==> src/rtl/bcd_pkg.sv <==
// Shared types and constants for the sequential BCD-to-binary converter.
package bcd_pkg;

    typedef enum logic [1:0] {
        IDLE = 2'd0,
        RUN  = 2'd1,
        DONE = 2'd2
    } state_t;

    localparam logic [3:0] BCD_MAX = 4'd9;

    // Smallest width w with 2**w > 10**digits - 1.
    function automatic int unsigned min_bin_w(input int unsigned digits);
        longint unsigned max_val;
        int unsigned     w;
        max_val = 64'd1;
        w       = 0;
        for (int unsigned i = 0; i < digits; i++) begin
            max_val = max_val * 64'd10;
        end
        max_val = max_val - 64'd1;
        while ((64'd1 << w) <= max_val) begin
            w++;
        end
        return w;
    endfunction

endpackage

==> src/rtl/bcd_to_bin_seq_mul10_add.sv <==
// Combinational acc*10 + digit built from two shifted copies of acc plus the digit.
module mul10_add #(
    parameter int unsigned BIN_W = 10
) (
    input  logic [BIN_W-1:0] acc_i,
    input  logic [3:0]       digit_i,
    output logic [BIN_W-1:0] result_o
);

    always_comb begin
        result_o = (acc_i << 3) + (acc_i << 1) + BIN_W'(digit_i);
    end

endmodule

==> src/rtl/bcd_to_bin_seq.sv <==
// Sequential BCD-to-binary converter: one digit per clock, MSD first, with start/busy/done/err.
module bcd_to_bin_seq
    import bcd_pkg::*;
#(
    parameter int unsigned DIGITS = 3,
    parameter int unsigned BIN_W  = 10
) (
    input  logic                  clk,
    input  logic                  rst,
    input  logic                  start,
    input  logic [4*DIGITS-1:0]   bcd_in,
    output logic                  busy,
    output logic                  done,
    output logic [BIN_W-1:0]      bin_out,
    output logic                  err
);

    localparam int unsigned IDX_W = (DIGITS > 1) ? $clog2(DIGITS) : 1;
    localparam logic [IDX_W-1:0] IDX_MAX = IDX_W'(DIGITS - 1);

    if (BIN_W < min_bin_w(DIGITS)) begin : g_bad_width
        $error("bcd_to_bin_seq: BIN_W too small for DIGITS");
    end

    state_t                state_q, state_d;
    logic [IDX_W-1:0]      idx_q, idx_d;
    logic [BIN_W-1:0]      acc_q, acc_d;
    logic [4*DIGITS-1:0]   shadow_q, shadow_d;
    logic                  err_pend_q, err_pend_d;
    logic                  done_q, done_d;
    logic [BIN_W-1:0]      bin_q, bin_d;
    logic                  err_q, err_d;

    logic [3:0]            digit;
    logic                  bad_nibble;
    logic [BIN_W-1:0]      acc_next;

    mul10_add #(.BIN_W(BIN_W)) u_mul10 (
        .acc_i    (acc_q),
        .digit_i  (digit),
        .result_o (acc_next)
    );

    always_comb begin
        digit      = '0;
        bad_nibble = 1'b0;
        for (int unsigned i = 0; i < DIGITS; i++) begin
            if (bcd_in[4*i +: 4] > BCD_MAX) begin
                bad_nibble = 1'b1;
            end
            if (idx_q == IDX_W'(i)) begin
                digit = shadow_q[4*i +: 4];
            end
        end
    end

    // done/bin_out/err are registered on the DONE->IDLE edge, so the pulse lands one cycle after DONE.
    always_comb begin
        state_d    = state_q;
        idx_d      = idx_q;
        acc_d      = acc_q;
        shadow_d   = shadow_q;
        err_pend_d = err_pend_q;
        done_d     = 1'b0;
        bin_d      = bin_q;
        err_d      = err_q;
        case (state_q)
            IDLE: begin
                if (start) begin
                    shadow_d   = bcd_in;
                    idx_d      = IDX_MAX;
                    acc_d      = '0;
                    err_pend_d = bad_nibble;
                    state_d    = bad_nibble ? DONE : RUN;
                end
            end
            RUN: begin
                acc_d = acc_next;
                if (idx_q == '0) begin
                    state_d = DONE;
                end else begin
                    idx_d = idx_q - 1'b1;
                end
            end
            DONE: begin
                done_d  = 1'b1;
                bin_d   = err_pend_q ? '0 : acc_q;
                err_d   = err_pend_q;
                state_d = IDLE;
            end
            default: state_d = IDLE;
        endcase
    end

    always_ff @(posedge clk) begin
        if (rst) begin
            state_q    <= IDLE;
            idx_q      <= IDX_MAX;
            acc_q      <= '0;
            shadow_q   <= '0;
            err_pend_q <= 1'b0;
            done_q     <= 1'b0;
            bin_q      <= '0;
            err_q      <= 1'b0;
        end else begin
            state_q    <= state_d;
            idx_q      <= idx_d;
            acc_q      <= acc_d;
            shadow_q   <= shadow_d;
            err_pend_q <= err_pend_d;
            done_q     <= done_d;
            bin_q      <= bin_d;
            err_q      <= err_d;
        end
    end

    assign busy    = (state_q != IDLE);
    assign done    = done_q;
    assign bin_out = bin_q;
    assign err     = err_q;

endmodule
==> config.mk <==
export PLATFORM = asap7
export DESIGN_NAME = bcd_to_bin_seq
export DESIGN_NICKNAME = d
export VERILOG_FILES = /design/src/rtl/bcd_pkg.sv /design/src/rtl/bcd_to_bin_seq_mul10_add.sv /design/src/rtl/bcd_to_bin_seq.sv
export SDC_FILE = /design/constraint.sdc
export NUM_CORES = 1
export LEC_CHECK = 0
export BUFFER_PORTS_ARGS = -buffer_cell BUFx4_ASAP7_75t_R
export CAP_MARGIN = 10
export CORE_ASPECT_RATIO = 1.75
export CORE_MARGIN = 2.5
export CORE_UTILIZATION = 35
export CORNER = TC
export DETAILED_ROUTE_END_ITERATION = 10
export GPL_TIMING_DRIVEN = 0
export SYNTH_ARGS = -nofsm -noshare
export SYNTH_HDL_FRONTEND = slang
export SYNTH_SLANG_ARGS = --single-unit
==> constraint.sdc <==
# times in ps, capacitances in fF
create_clock -name clk -period 457 [get_ports clk]
set_clock_uncertainty 10 [all_clocks]
set_input_delay 45.7 -clock clk [delete_from_list [all_inputs] [get_ports clk]]
set_output_delay 45.7 -clock clk [all_outputs]
set_load 1 [all_outputs]
* Yosys cells after proc, flatten, opt, wreduce, memory -nomap -nowiden *
Cells that the tools add are included.

cells by class
  add/subtract/negate cells = 3
  magnitude comparators = 3
  eq/ne operators = 7
  muxes and demuxes = 17
  reductions and logical operators = 8

operators by type and width
  operator             count
  $mux 10              2
  $pmux 10 s2          1
  $gt 4x4->1 const B   3
  $mux 4               3
  $add 10x10->10       1
  $add 10x4->10        1
  $mux 2               5
  $pmux 2 s2           2
  $ne 2x2->1 const B   3
  $reduce_and 2->1     3
  $eq 2x1->1 const B   2
  $eq 2x2->1 const B   2
  $logic_not 2->1      2
  $mux 1               4
  $reduce_bool 2->1    2
  $reduce_and 3->1     1
  $sub 2x1->2 const B  1

storage, ports and cells
  bits in registers = 39
  input port bits = 15
  output and inout bits = 13

* Depth between registers and ports, before layout *
Gate-level depths: netlist of run 1.

  word-level depth = 7
  gate-level depth with buffers = 15
  mapped depth without buffers = 14

* Modules after synthesis *
Synthesis of run 1 repeated with hierarchy kept, for this count alone.

unflattened totals
  cells, all modules = 303
  area total of the unflattened synthesis = 36.771 um^2

by module, submodules not included
  module          times used  cells each  area an instance (um^2)  seq. area each (um^2)
  bcd_to_bin_seq  1           211         26.667                   11.372
  mul10_add       1           92          10.104                   0.000

* Least setup slack after synthesis of run 1 *
Ideal clock, no wire load.

  path type = flip-flop to flip-flop
  from = reg idx_q[1]
  to = reg acc_q[9]
  setup time = 17.5 ps
  data arrival time = 458.4 ps
  required time = 429.5 ps
  path slack = -28.8 ps
  cell stages (with the launch flop) = 15
  path buffers = 1
  period minus slack after synthesis = 485.8 ps
  path through = DFFHQNx1 BUFx3 INVx2 OR3x1 OAI21x1 FAx1 FAx1 FAx1 OR2x2 OA22x2 OA22x2 OA21x2 NAND3x1 AND3x1 OR3x1

between the ends
  cells in the longest elaborated chain, start to end = 6

RTL lines
  what                      RTL line                        source
  start: declaration        bcd_to_bin_seq.sv:26            logic [IDX_W-1:0] idx_q, idx_d;
  start signal: assignment  bcd_to_bin_seq.sv:107           idx_q <= idx_d;
  $logic_not 2->1           bcd_to_bin_seq.sv:51            if (idx_q == IDX_W'(i)) begin
  $mux 4 (2 in series)      bcd_to_bin_seq.sv:51
  $mux 4 (*)                bcd_to_bin_seq.sv:51
  $add 10x4->10 (*)         bcd_to_bin_seq_mul10_add.sv:11  result_o = (acc_i << 3) + (acc_i << 1) + BIN_W'(digit_i);
  $pmux 10 s2 (*)           bcd_to_bin_seq.sv:67            case (state_q)
  end signal: assignment    bcd_to_bin_seq.sv:99            acc_q <= '0;
  end signal: assignment    bcd_to_bin_seq.sv:108           acc_q <= acc_d;
  end: declaration          bcd_to_bin_seq.sv:27            logic [BIN_W-1:0] acc_q, acc_d;

Every way passes the cells marked *; elsewhere a longest branch is shown, timed or not.
A chain may end at the register's enable or synchronous reset.

* Worst setup path in the final report of run 1 *
Same ends and word-level chain as after synthesis.

==> results of run 1 <==
[worst paths after layout]
path | end | slack (ps) | depth (start not counted)
setup / recovery | acc_q[9] | -39 | 14
hold reg to reg | bin_out[9] | 60 | 2
setup reg to reg | acc_q[9] | -39 | 14
hold / removal | shadow_q[0] | 16 | 2
[where the power goes]
| part | switching [mW] | internal, mW | leakage, nW |
|---|---|---|---|
| logic | 0.0199 | 0.0191 | 31.5 |
| registers | 0.00326 | 0.107 | 8.70 |
| clock network | 0.0355 | 0.0338 | 1.12 |
| total | 0.0587 | 0.160 | 41.3 |
[sequential cells by signal, summed over array words and instances (netlist names)]
register    count
state_q         2
bin_out        10
acc_q          10
idx_q           2
err_pend_q      1
done            1
shadow_q       12
err             1
[cell type report]
type,instances,area [um^2],area share
multi-input combinational,179,19.19,0.4734
sequential,39,11.39,0.2809
timing repair buffer,34,3.368,0.08309
tap,94,2.741,0.06763
buffer,15,1.516,0.03741
inverter,31,1.429,0.03525
clock buffer,7,0.8311,0.02050
clock inverter,1,0.07290,0.001799
[worst register-to-register path: stages (launching register included)]
cell and delay [ps]:
DFFHQNx1_ASAP7_75t_R 56, BUFx6f_ASAP7_75t_R 24, AND2x4_ASAP7_75t_R 18, AO21x1_ASAP7_75t_R 22
OAI21x1_ASAP7_75t_R 16, FAx1_ASAP7_75t_R 70, FAx1_ASAP7_75t_R 49, FAx1_ASAP7_75t_R 39
OR2x2_ASAP7_75t_R 33, OA22x2_ASAP7_75t_R 26, OA22x2_ASAP7_75t_R 31, AO21x1_ASAP7_75t_R 27
NAND3x1_ASAP7_75t_R 20, AND3x1_ASAP7_75t_R 29, OR3x1_ASAP7_75t_R 16
[layout by cell type (no fill, tap or decap), drive strengths merged]
| cell | netlist | final |
|---|---|---|
| BUF | 15 | 56 |
| DFFHQN | 39 | 39 |
| INV | 31 | 32 |
| NAND2 | 20 | 20 |
| OA21 | 19 | 19 |
| AND2 | 18 | 18 |
| OA211 | 16 | 16 |
| OR3 | 15 | 15 |
| AO21 | 13 | 13 |
| NOR2 | 13 | 13 |
| AND3 | 13 | 13 |
| XNOR2 | 13 | 13 |
| OAI21 | 7 | 7 |
| OR2 | 5 | 5 |
| XOR2 | 4 | 4 |
| AO32 | 4 | 4 |
| OAI22 | 3 | 3 |
| OR4 | 3 | 3 |
| FA | 3 | 3 |
| AOI22 | 2 | 2 |
| OA22 | 2 | 2 |
| AOI21 | 2 | 2 |
| AND4 | 1 | 1 |
| NAND3 | 1 | 1 |
| AOI211 | 1 | 1 |
| MAJ | 1 | 1 |
[cell usage after synthesis, drive strengths merged]
cell type | n | area (um^2)
AND3 | 13 | 1.137
OA21 | 19 | 1.939
XNOR2 | 13 | 2.114
XOR2 | 4 | 0.6415
BUF | 15 | 1.458
NAND2 | 20 | 1.750
AND4 | 1 | 0.1021
AO21 | 13 | 1.137
NAND3 | 1 | 0.1604
OAI21 | 7 | 0.8165
AO32 | 4 | 0.4666
OA22 | 2 | 0.2916
OA211 | 16 | 1.866
AOI22 | 2 | 0.2916
OR3 | 15 | 1.312
OR2 | 5 | 0.4374
FA | 3 | 0.6124
OAI22 | 3 | 0.4374
AOI21 | 2 | 0.2333
AOI211 | 1 | 0.1750
NOR2 | 13 | 1.137
INV | 31 | 1.400
DFFHQN | 39 | 11.37
OR4 | 3 | 0.3062
AND2 | 18 | 1.575
MAJ | 1 | 0.1312
[layer usage]
layer / vias up / global-route usage / wire length [um]
M5: 0 / 0.01361 / 22
M6: 0 / 0 / 0
M7: - / 0 / 0
M1: 957 / - / -
M2: 1270 / 0.06124 / 216
M3: 72 / 0.09166 / 401
M4: 23 / 0.01513 / 38
[through the flow]
stage / worst slack [ps] / util / TNS [ps] / hold slack (ps) / power (mW)
after detailed placement: -55.85 / 0.4195 / -118.2 / 59.59 / 0.1526
after floorplan: -23.06 / - / -25.42 / 55.10 / 0.1434
after CTS: -38.67 / 0.4355 / -72.13 / 14.78 / 0.2192
final: -38.63 / 0.4381 / -82.46 / 16.25 / 0.2184
after global placement: -53.87 / 0.4195 / -103.2 / 60.06 / 0.1525
after global routing: -55.26 / 0.4381 / -146.9 / 13.92 / 0.2245
[cells by family after synthesis]
| group | share of synthesized area |
|---|---|
| buffers and inverters | 0.08581 |
| xor gates and xnor gates | 0.08275 |
| DFF | 0.3415 |
| and+or+nand+nor | 0.2377 |
| AOI/OAI and AO/OA | 0.2299 |
| adders and majority gates | 0.02233 |
[timing repair]
| action | CTS | global route |
|---|---|---|
| setup endpoints to repair | 4 | 4 |
| setup buffers | 5 | 2 |
| pin swaps | 8 | 6 |
| resized for setup | 3 | 2 |
==> impl_summary.log, run 1 <==
INFO  metric detail_route.iter0.violations = 58
INFO  metric worst_path_max_delay_cell = FAx1_ASAP7_75t_R
INFO  metric grt_usage = 0.03807
INFO  metric yosysWarnings = 1
INFO  metric chipWidth = 12.37 um
INFO  metric routed_wirelength = 679 um
INFO  metric worst_setup_hold_path_clk_slew = 24 ps
INFO  metric violations_in_the_final_reports = setup timing
INFO  metric fmax = 2018 MHz
INFO  metric grt_start_max_net_pins = 13
INFO  metric run_status = complete, but fails checks
INFO  metric worst_slew_pin_slew = 77.91 ps
INFO  metric vias_in_the_first_global_route = 2,201
INFO  metric worst_r2r_startpoint = idx_q[1]
INFO  metric postSynthRegisterBits = 39
INFO  metric antenna_left = 0
INFO  metric total_via_count_in_the_routed_design = 2,322
INFO  metric critPathTopFamily = adder cells
INFO  metric post_layout_net_count = 323
INFO  metric gpl.final_weighted_congestion = 0.5009
INFO  metric final-setup-viol-count = 4
INFO  metric cts-root-buf = BUFx4_ASAP7_75t_R
INFO  metric grt_pass1_wl = 1.071 mm
INFO  metric finalWorstPathRequiredPeriod = 495.6 ps
INFO  metric firstDrtPassIters = 4
INFO  metric vdd_drop_max = 1.297 mV
INFO  metric critPathLaunch = idx_q[1]
INFO  metric post_synth_inst_count = 264
INFO  metric min_setup_slack_post_route = -38.63 ps
INFO  metric rows = 47
INFO  metric netlist_area = 33.30 um^2
INFO  metric hold_path_class = in -> reg
INFO  metric critical_path_class = reg -> reg
INFO  metric crit_required = 494 ps
INFO  metric drt_drc_violations_left = 0
INFO  metric min_period_over_period = 1.085
INFO  metric slew_viol_final = 0
INFO  metric dieArea = 221.5 um^2
INFO  metric startpoint_type = register
INFO  metric hold_buffers = 0
INFO  metric worstPathArrival = 532 ps
INFO  metric layout.filler_cells = 496
INFO  metric timing.final.hold_violations = 0
INFO  metric avgRoutedWirePerCell = 1.698 um
INFO  metric syn_nets = 282
INFO  metric seq_area_frac_synth = 0.3415
INFO  metric via_per_inst = 5.805
INFO  metric slowest_delay = 70 ps
INFO  metric cell_seen_most_often_among_critical_path_stages = FAx1_ASAP7_75t_R
INFO  metric dp.final_hpwl = 551 um
INFO  metric floorplan.initialDensity = 0.3600
INFO  metric cts_buf_count = 5
INFO  metric core = 92.51 um^2
INFO  metric tritoncts = done
INFO  metric holdCritStartpoint = bcd_in[0]
INFO  metric power_leakage = 41.31 nW
INFO  metric maximum_count_of_clock_buffers_along_a_single_path = 2
INFO  metric worstPathBufferInverterCount = 1
INFO  metric post_synth_num_cell_types = 31
INFO  metric design.portCount = 28
INFO  metric layout-drive-gt1-share = 0.4542
INFO  metric nature_of_the_critical_path_endpoint = register
INFO  metric stdcell_count = 400
INFO  metric final_instance_area = 40.53 um^2
INFO  metric port-buffer-count = 27
INFO  metric antenna-diode-count = 0
INFO  metric maxCapViolations = 0
INFO  metric worst-path-max-fanout = 4
INFO  metric rsz0062_at_grt = true
INFO  metric synth_area_per_cell = 0.1261 um^2
INFO  metric syn2layout_area_growth = 21.72%
INFO  metric pwr_density_cell = 5389 mW/mm^2
INFO  metric grt.overflow.total = 0
INFO  metric placement.cell_area = 38.81 um^2
INFO  metric relSlewSlack = 0.7565
INFO  metric worstPathCellList = BUFx6f, AND2x4, AO21x1, OAI21x1, FAx1, FAx1, FAx1, OR2x2, OA22x2, OA22x2, AO21x1, NAND3x1, AND3x1, OR3x1
INFO  metric dieHeight = 17.90 um
INFO  metric clock_latency = 57 ps
INFO  metric ctsHtreeMaxLevel = 2
INFO  metric placed_cells_incl_taps = 385
INFO  metric cts_sinks = 39
Note: power is estimated with default switching activity, not from simulation.
==> run 2: changes to the inputs <==
- CORE_UTILIZATION: 35 -> 53
- PLACE_DENSITY: unset -> 0.78
- clock period: 457 -> 420 ps (I/O delays scaled with it)
==> impl_summary.log, run 2 (synthesis gave the netlist of run 1 again) <==
INFO  metric total_via_count_in_the_routed_design = 2,286
INFO  metric crit_required = 456 ps
INFO  metric final-setup-viol-count = 4
INFO  metric vdd_drop_max = 2.496 mV
INFO  metric firstDrtPassIters = 2
INFO  metric antenna-diode-count = 0
INFO  metric post_layout_net_count = 322
INFO  metric power.internal = 0.1844 mW
INFO  metric power.share.switching = 0.2531
INFO  metric vias_in_the_first_global_route = 2,221
INFO  metric worstRegToRegCells = 14
INFO  metric finalWorstPathRequiredPeriod = 492.3 ps
INFO  metric startpoint_type = register
INFO  metric worst_hold_slack = 10.01 ps
INFO  metric floorplan.initialDensity = 0.5464
INFO  metric min_setup_slack_post_route = -72.31 ps
INFO  metric min_period_over_period = 1.172
INFO  metric power = 0.2469 mW
INFO  metric core = 60.94 um^2
INFO  metric timing.final.hold_violations = 0
INFO  metric regToRegSetupSlack = -72 ps
INFO  metric largest_register_ffs = 12
INFO  metric run_status = complete, but fails checks
INFO  metric rsz0062_at_grt = true
INFO  metric ctsHtreeMaxLevel = 2
INFO  metric worst_setup_hold_path_clk_slew = 37 ps
INFO  metric grt_pass1_wl = 1.013 mm
INFO  metric nature_of_the_critical_path_endpoint = register
INFO  metric violations_in_the_final_reports = setup timing
INFO  metric grt_start_max_net_pins = 13
INFO  metric gpl.final_weighted_congestion = 0.5112
INFO  metric detail_route.iter0.violations = 69
INFO  metric dieHeight = 15.48 um
INFO  metric reg2reg_to = acc_q[9]
INFO  metric busiest_layer = M3
INFO  metric worst_slew_pin_slew = 78.52 ps
INFO  metric hold_buffers = 0
INFO  metric fmax = 2031 MHz
INFO  metric power.clock.fraction = 0.346
INFO  metric layout-drive-gt1-share = 0.4492
INFO  metric syn2layout_area_growth = 20.45%
INFO  metric power_leakage = 41.63 nW
INFO  metric hold_depth = 2
INFO  metric cts-root-buf = BUFx2_ASAP7_75t_R
INFO  metric dp.final_hpwl = 510.3 um
INFO  metric worstPathArrival = 528 ps
INFO  metric rows = 38
INFO  metric holdCritStartpoint = bcd_in[0]
INFO  metric ff_latch_area = 11.39 um^2
INFO  metric via_per_inst = 6.000
INFO  metric grt.overflow.total = 0
INFO  metric layout_common_cells = 38 x DFFHQNx1_ASAP7_75t_R, 27 x INVx1_ASAP7_75t_R, 27 x BUFx4_ASAP7_75t_R
INFO  metric maxCapViolations = 0
INFO  metric port-buffer-count = 27
INFO  metric power.switching = 0.06251 mW
INFO  metric groute.layer.m4.usage = 0.02151
INFO  metric combinational_share_of_power = 0.170
INFO  metric chipWidth = 10.99 um
INFO  metric m2_usage = 0.07100
INFO  metric globalRoutem3Util = 0.1109
INFO  metric registers.top_by_ff_count = shadow_q
INFO  metric worst_r2r_startpoint = idx_q[1]
INFO  metric sequentialPowerShare = 0.483
INFO  metric cts_sinks = 39
INFO  metric design.portCount = 28
INFO  metric hold_path_end = shadow_q[0]
INFO  metric avgRoutedWirePerCell = 1.659 um
INFO  metric drt_drc_violations_left = 0
INFO  metric relSlewSlack = 0.7546
INFO  metric slew_viol_final = 0
INFO  metric tritoncts = done
INFO  metric worst-path-max-fanout = 6
INFO  metric critical_path_class = reg -> reg
INFO  metric pwr_density_cell = 6156 mW/mm^2
INFO  metric area_occupied_by_multi_input_gates = 19.13 um^2
INFO  metric cts_buf_count = 5
INFO  metric antenna_left = 0
INFO  metric layout.filler_cells = 351
INFO  metric maximum_count_of_clock_buffers_along_a_single_path = 2
INFO  metric grt_usage = 0.04568
INFO  metric routed_wirelength = 632 um
INFO  metric mostFrequentLayoutCell = DFFHQNx1_ASAP7_75t_R
INFO  metric clock_latency = 56 ps
INFO  metric dieArea = 170.2 um^2
INFO  metric hold_path_class = in -> reg
## run 2: stage by stage
stage / TNS (ps) / std cells / area [um^2] / worst slack [ps] / util
3_3_place_gp: -249.0 / 367 / 38.29 / -89.40 / 0.6282
5_1_grt: -289.7 / 381 / 40.11 / -86.33 / 0.6581
4_1_cts: -246.5 / 380 / 40.02 / -79.50 / 0.6567
2_1_floorplan: -146.6 / 264 / 33.32 / -59.57 / -
6_report: -226.6 / 381 / 40.11 / -72.31 / 0.6581
3_5_place_dp: -258.3 / 367 / 38.29 / -91.03 / 0.6282
## run 2: timing repair
action,4_1_cts,5_1_grt
cloned,0,0
pin swaps,10,6
endpoints found under the setup margin,4,5
resized for setup,6,0
setup buffers,5,1
## run 2: cell type report
type	count	share of cell area
plain buffers	15	0.03780
inverters	31	0.03599
flip-flops and latches	39	0.2839
multi-input cells	179	0.4769
repair buffers	33	0.08324
clock buffers	8	0.02690
well taps	76	0.05525
## run 2: worst max path at each step
stage / start / endpoint / slack [ps]
6_report: idx_q[1] / acc_q[9] / -72
4_1_cts: idx_q[1] / acc_q[9] / -79
5_1_grt: idx_q[1] / acc_q[9] / -86
3_3_place_gp: idx_q[1] / acc_q[9] / -89
3_5_place_dp: idx_q[1] / acc_q[9] / -91
2_1_floorplan: idx_q[1] / acc_q[9] / -60
## run 2: power groups by stage
stage	combinational (mW)	sequential, mW	clock, mW
after floorplan	0.0323	0.124	0
after global placement	0.0413	0.124	0
after detailed placement	0.0415	0.124	0
after CTS	0.0422	0.119	0.0862
after global routing	0.0442	0.120	0.0898
final	0.0420	0.119	0.0855
## run 2: per-layer routing
layer | share of wire | wire length, um | vias to the layer above
M6 | 0 | 0 | 0
M7 | 0 | 0 | -
M2 | 0.32 | 200 | 1226
M1 | - | - | 955
M4 | 0.070 | 44 | 22
M3 | 0.58 | 367 | 83
M5 | 0.032 | 20 | 0
## run 2: worst max-delay path: stages, from the launching register on
cell,delay (ps)
DFFHQNx1_ASAP7_75t_R,59
BUFx6f_ASAP7_75t_R,25
AND2x4_ASAP7_75t_R,19
AO21x1_ASAP7_75t_R,23
OAI21x1_ASAP7_75t_R,17
FAx1_ASAP7_75t_R,67
FAx1_ASAP7_75t_R,51
FAx1_ASAP7_75t_R,32
OR2x2_ASAP7_75t_R,31
OA22x2_ASAP7_75t_R,26
OA22x2_ASAP7_75t_R,31
AO21x1_ASAP7_75t_R,27
NAND3x1_ASAP7_75t_R,20
AND3x1_ASAP7_75t_R,28
OR3x1_ASAP7_75t_R,16
==> run 3: changes to the inputs <==
- CORE_MARGIN: 2.5 -> 1
- RECOVER_POWER: unset -> 25
==> impl_summary.log, run 3 (synthesis gave the netlist of run 1 again) <==
INFO  metric run_status = complete, but fails checks
INFO  metric violations_in_the_final_reports = setup timing
INFO  metric worstPathArrival = 532 ps
INFO  metric rows = 38
INFO  metric fmax = 2009 MHz
INFO  metric dieHeight = 12.48 um
INFO  metric largest_register_ffs = 12
INFO  metric nature_of_the_critical_path_endpoint = register
INFO  metric mostFrequentLayoutCell = DFFHQNx1_ASAP7_75t_R
INFO  metric gpl.final_weighted_congestion = 0.5280
INFO  metric area_occupied_by_multi_input_gates = 19.25 um^2
INFO  metric antenna-diode-count = 0
INFO  metric ctsHtreeMaxLevel = 2
INFO  metric port-buffer-count = 27
INFO  metric dieArea = 99.76 um^2
INFO  metric registers.top_by_ff_count = shadow_q
INFO  metric crit_required = 454 ps
INFO  metric rsz0062_at_grt = true
INFO  metric relSlewSlack = 0.7647
INFO  metric worst_slew_pin_slew = 75.29 ps
INFO  metric regToRegSetupSlack = -78 ps
INFO  metric total_via_count_in_the_routed_design = 2,308
INFO  metric detail_route.iter0.violations = 35
INFO  metric timing.final.hold_violations = 0
INFO  metric vias_in_the_first_global_route = 2,265
INFO  metric worst_setup_slack_before_clock_tree_synthesis = -90.33 ps
INFO  metric worst_setup_hold_path_clk_slew = 36 ps
INFO  metric via_per_inst = 6.026
INFO  metric grt.overflow.total = 0
INFO  metric floorplan.initialDensity = 0.5464
INFO  metric vdd_drop_max = 1.243 mV
INFO  metric hold_path_class = in -> reg
INFO  metric grt_usage = 0.07911
INFO  metric post_layout_net_count = 324
INFO  metric chipWidth = 7.991 um
INFO  metric cts_buf_count = 5
INFO  metric slew_viol_final = 0
INFO  metric startpoint_type = register
INFO  metric syn2layout_area_growth = 20.27%
INFO  metric clock_latency = 55 ps
INFO  metric layout.filler_cells = 362
INFO  metric hold_buffers = 0
INFO  metric ff_latch_area = 11.39 um^2
INFO  metric tritoncts = done
INFO  metric design.portCount = 28
INFO  metric layout_common_cells = 38 x DFFHQNx1_ASAP7_75t_R, 27 x INVx1_ASAP7_75t_R, 27 x BUFx4_ASAP7_75t_R
INFO  metric critical_path_class = reg -> reg
INFO  metric placed_cells_incl_taps = 367
INFO  metric avgRoutedWirePerCell = 1.543 um
INFO  metric drt_drc_violations_left = 0
INFO  metric power_leakage = 41.62 nW
INFO  metric antenna_left = 0
INFO  metric worst-path-max-fanout = 4
INFO  metric pwr_density_cell = 5608 mW/mm^2
INFO  metric layout-drive-gt1-share = 0.4560
INFO  metric routed_wirelength = 591 um
INFO  metric dp.final_hpwl = 466.9 um
INFO  metric grt_pass1_wl = 999 um
INFO  metric maximum_count_of_clock_buffers_along_a_single_path = 2
INFO  metric min_setup_slack_post_route = -77.69 ps
INFO  metric cts_sinks = 39
INFO  metric maxCapViolations = 0
INFO  metric min_period_over_period = 1.185
INFO  metric core = 60.94 um^2
INFO  metric finalWorstPathRequiredPeriod = 497.7 ps
INFO  metric cts-root-buf = BUFx2_ASAP7_75t_R
INFO  metric final-setup-viol-count = 4
INFO  metric stdcell_count = 383
INFO  metric grt_start_max_net_pins = 12
INFO  metric firstDrtPassIters = 2
==> run 3: cell count changes in the layout (fill, tap and decap cells not counted) <==
cell / change
AND2x2_ASAP7_75t_R: -1
BUFx2_ASAP7_75t_R: +2
BUFx4f_ASAP7_75t_R: -1
BUFx6f_ASAP7_75t_R: +1
BUFx3_ASAP7_75t_R: +1
AND2x4_ASAP7_75t_R: +1
BUFx24_ASAP7_75t_R: -1
NAND2x2_ASAP7_75t_R: +1
NAND2x1_ASAP7_75t_R: -1
==> run 3: routing by layer <==
metal	GRT usage	up-vias	wire length (um)
M7	0	-	0
M6	0	0	0
M5	0.03051	0	20
M4	0.02518	24	25
M3	0.1921	65	349
M2	0.1335	1260	196
M1	-	959	-
==> run 3: worst paths after layout <==
check	from	end	cells after the start
max	idx_q[1]	acc_q[9]	14
min	bcd_in[11]	shadow_q[11]	2
max reg2reg	idx_q[1]	acc_q[9]	14
min reg2reg	bin_out[1]	bin_out[1]	2
==> run 3: power by group <==
part | internal (mW) | switching, mW
registers | 0.116 | 0.00347
logic | 0.0210 | 0.0216
clock network | 0.0266 | 0.0359
==> run 3: timing repair <==
action | CTS | global route
setup buffers | 4 | 4
endpoints found under the setup margin | 4 | 5
gates cloned | 0 | 0
resized for setup | 8 | 2
pin swaps | 11 | 17
==> run 3: worst max-delay path, cell delays in order (launching register included) <==
cell and delay (ps):
DFFHQNx1_ASAP7_75t_R 59, BUFx6f_ASAP7_75t_R 23, AND2x4_ASAP7_75t_R 18, AO21x1_ASAP7_75t_R 23, OAI21x1_ASAP7_75t_R 17, FAx1_ASAP7_75t_R 67
FAx1_ASAP7_75t_R 47, FAx1_ASAP7_75t_R 39, OR2x2_ASAP7_75t_R 33, OA22x2_ASAP7_75t_R 26, OA22x2_ASAP7_75t_R 31, OA21x2_ASAP7_75t_R 26
NAND3x1_ASAP7_75t_R 21, AND3x1_ASAP7_75t_R 28, OR3x1_ASAP7_75t_R 16
==> run 3: area by class of cell <==
class | count | share of cell area
multi-input cells | 179 | 0.4805
flip-flops and latches | 39 | 0.2843
repair buffers | 35 | 0.08919
well taps | 76 | 0.05533
plain buffers | 15 | 0.03677
inverters | 31 | 0.03604
clock buffers | 8 | 0.01784
==> run 3: metrics by stage <==
stage	util	hold WS (ps)	power [mW]	TNS, ps	instance area (um^2)
6_report	0.6572	11.67	0.2246	-234.6	40.05
5_1_grt	0.6572	7.612	0.2301	-320.3	40.05
4_1_cts	0.6507	11.20	0.2242	-258.0	39.66
3_5_place_dp	0.6282	59.82	0.1656	-256.9	38.29
3_3_place_gp	0.6282	59.42	0.1653	-242.7	38.29
2_1_floorplan	-	51.40	0.1561	-146.6	33.32
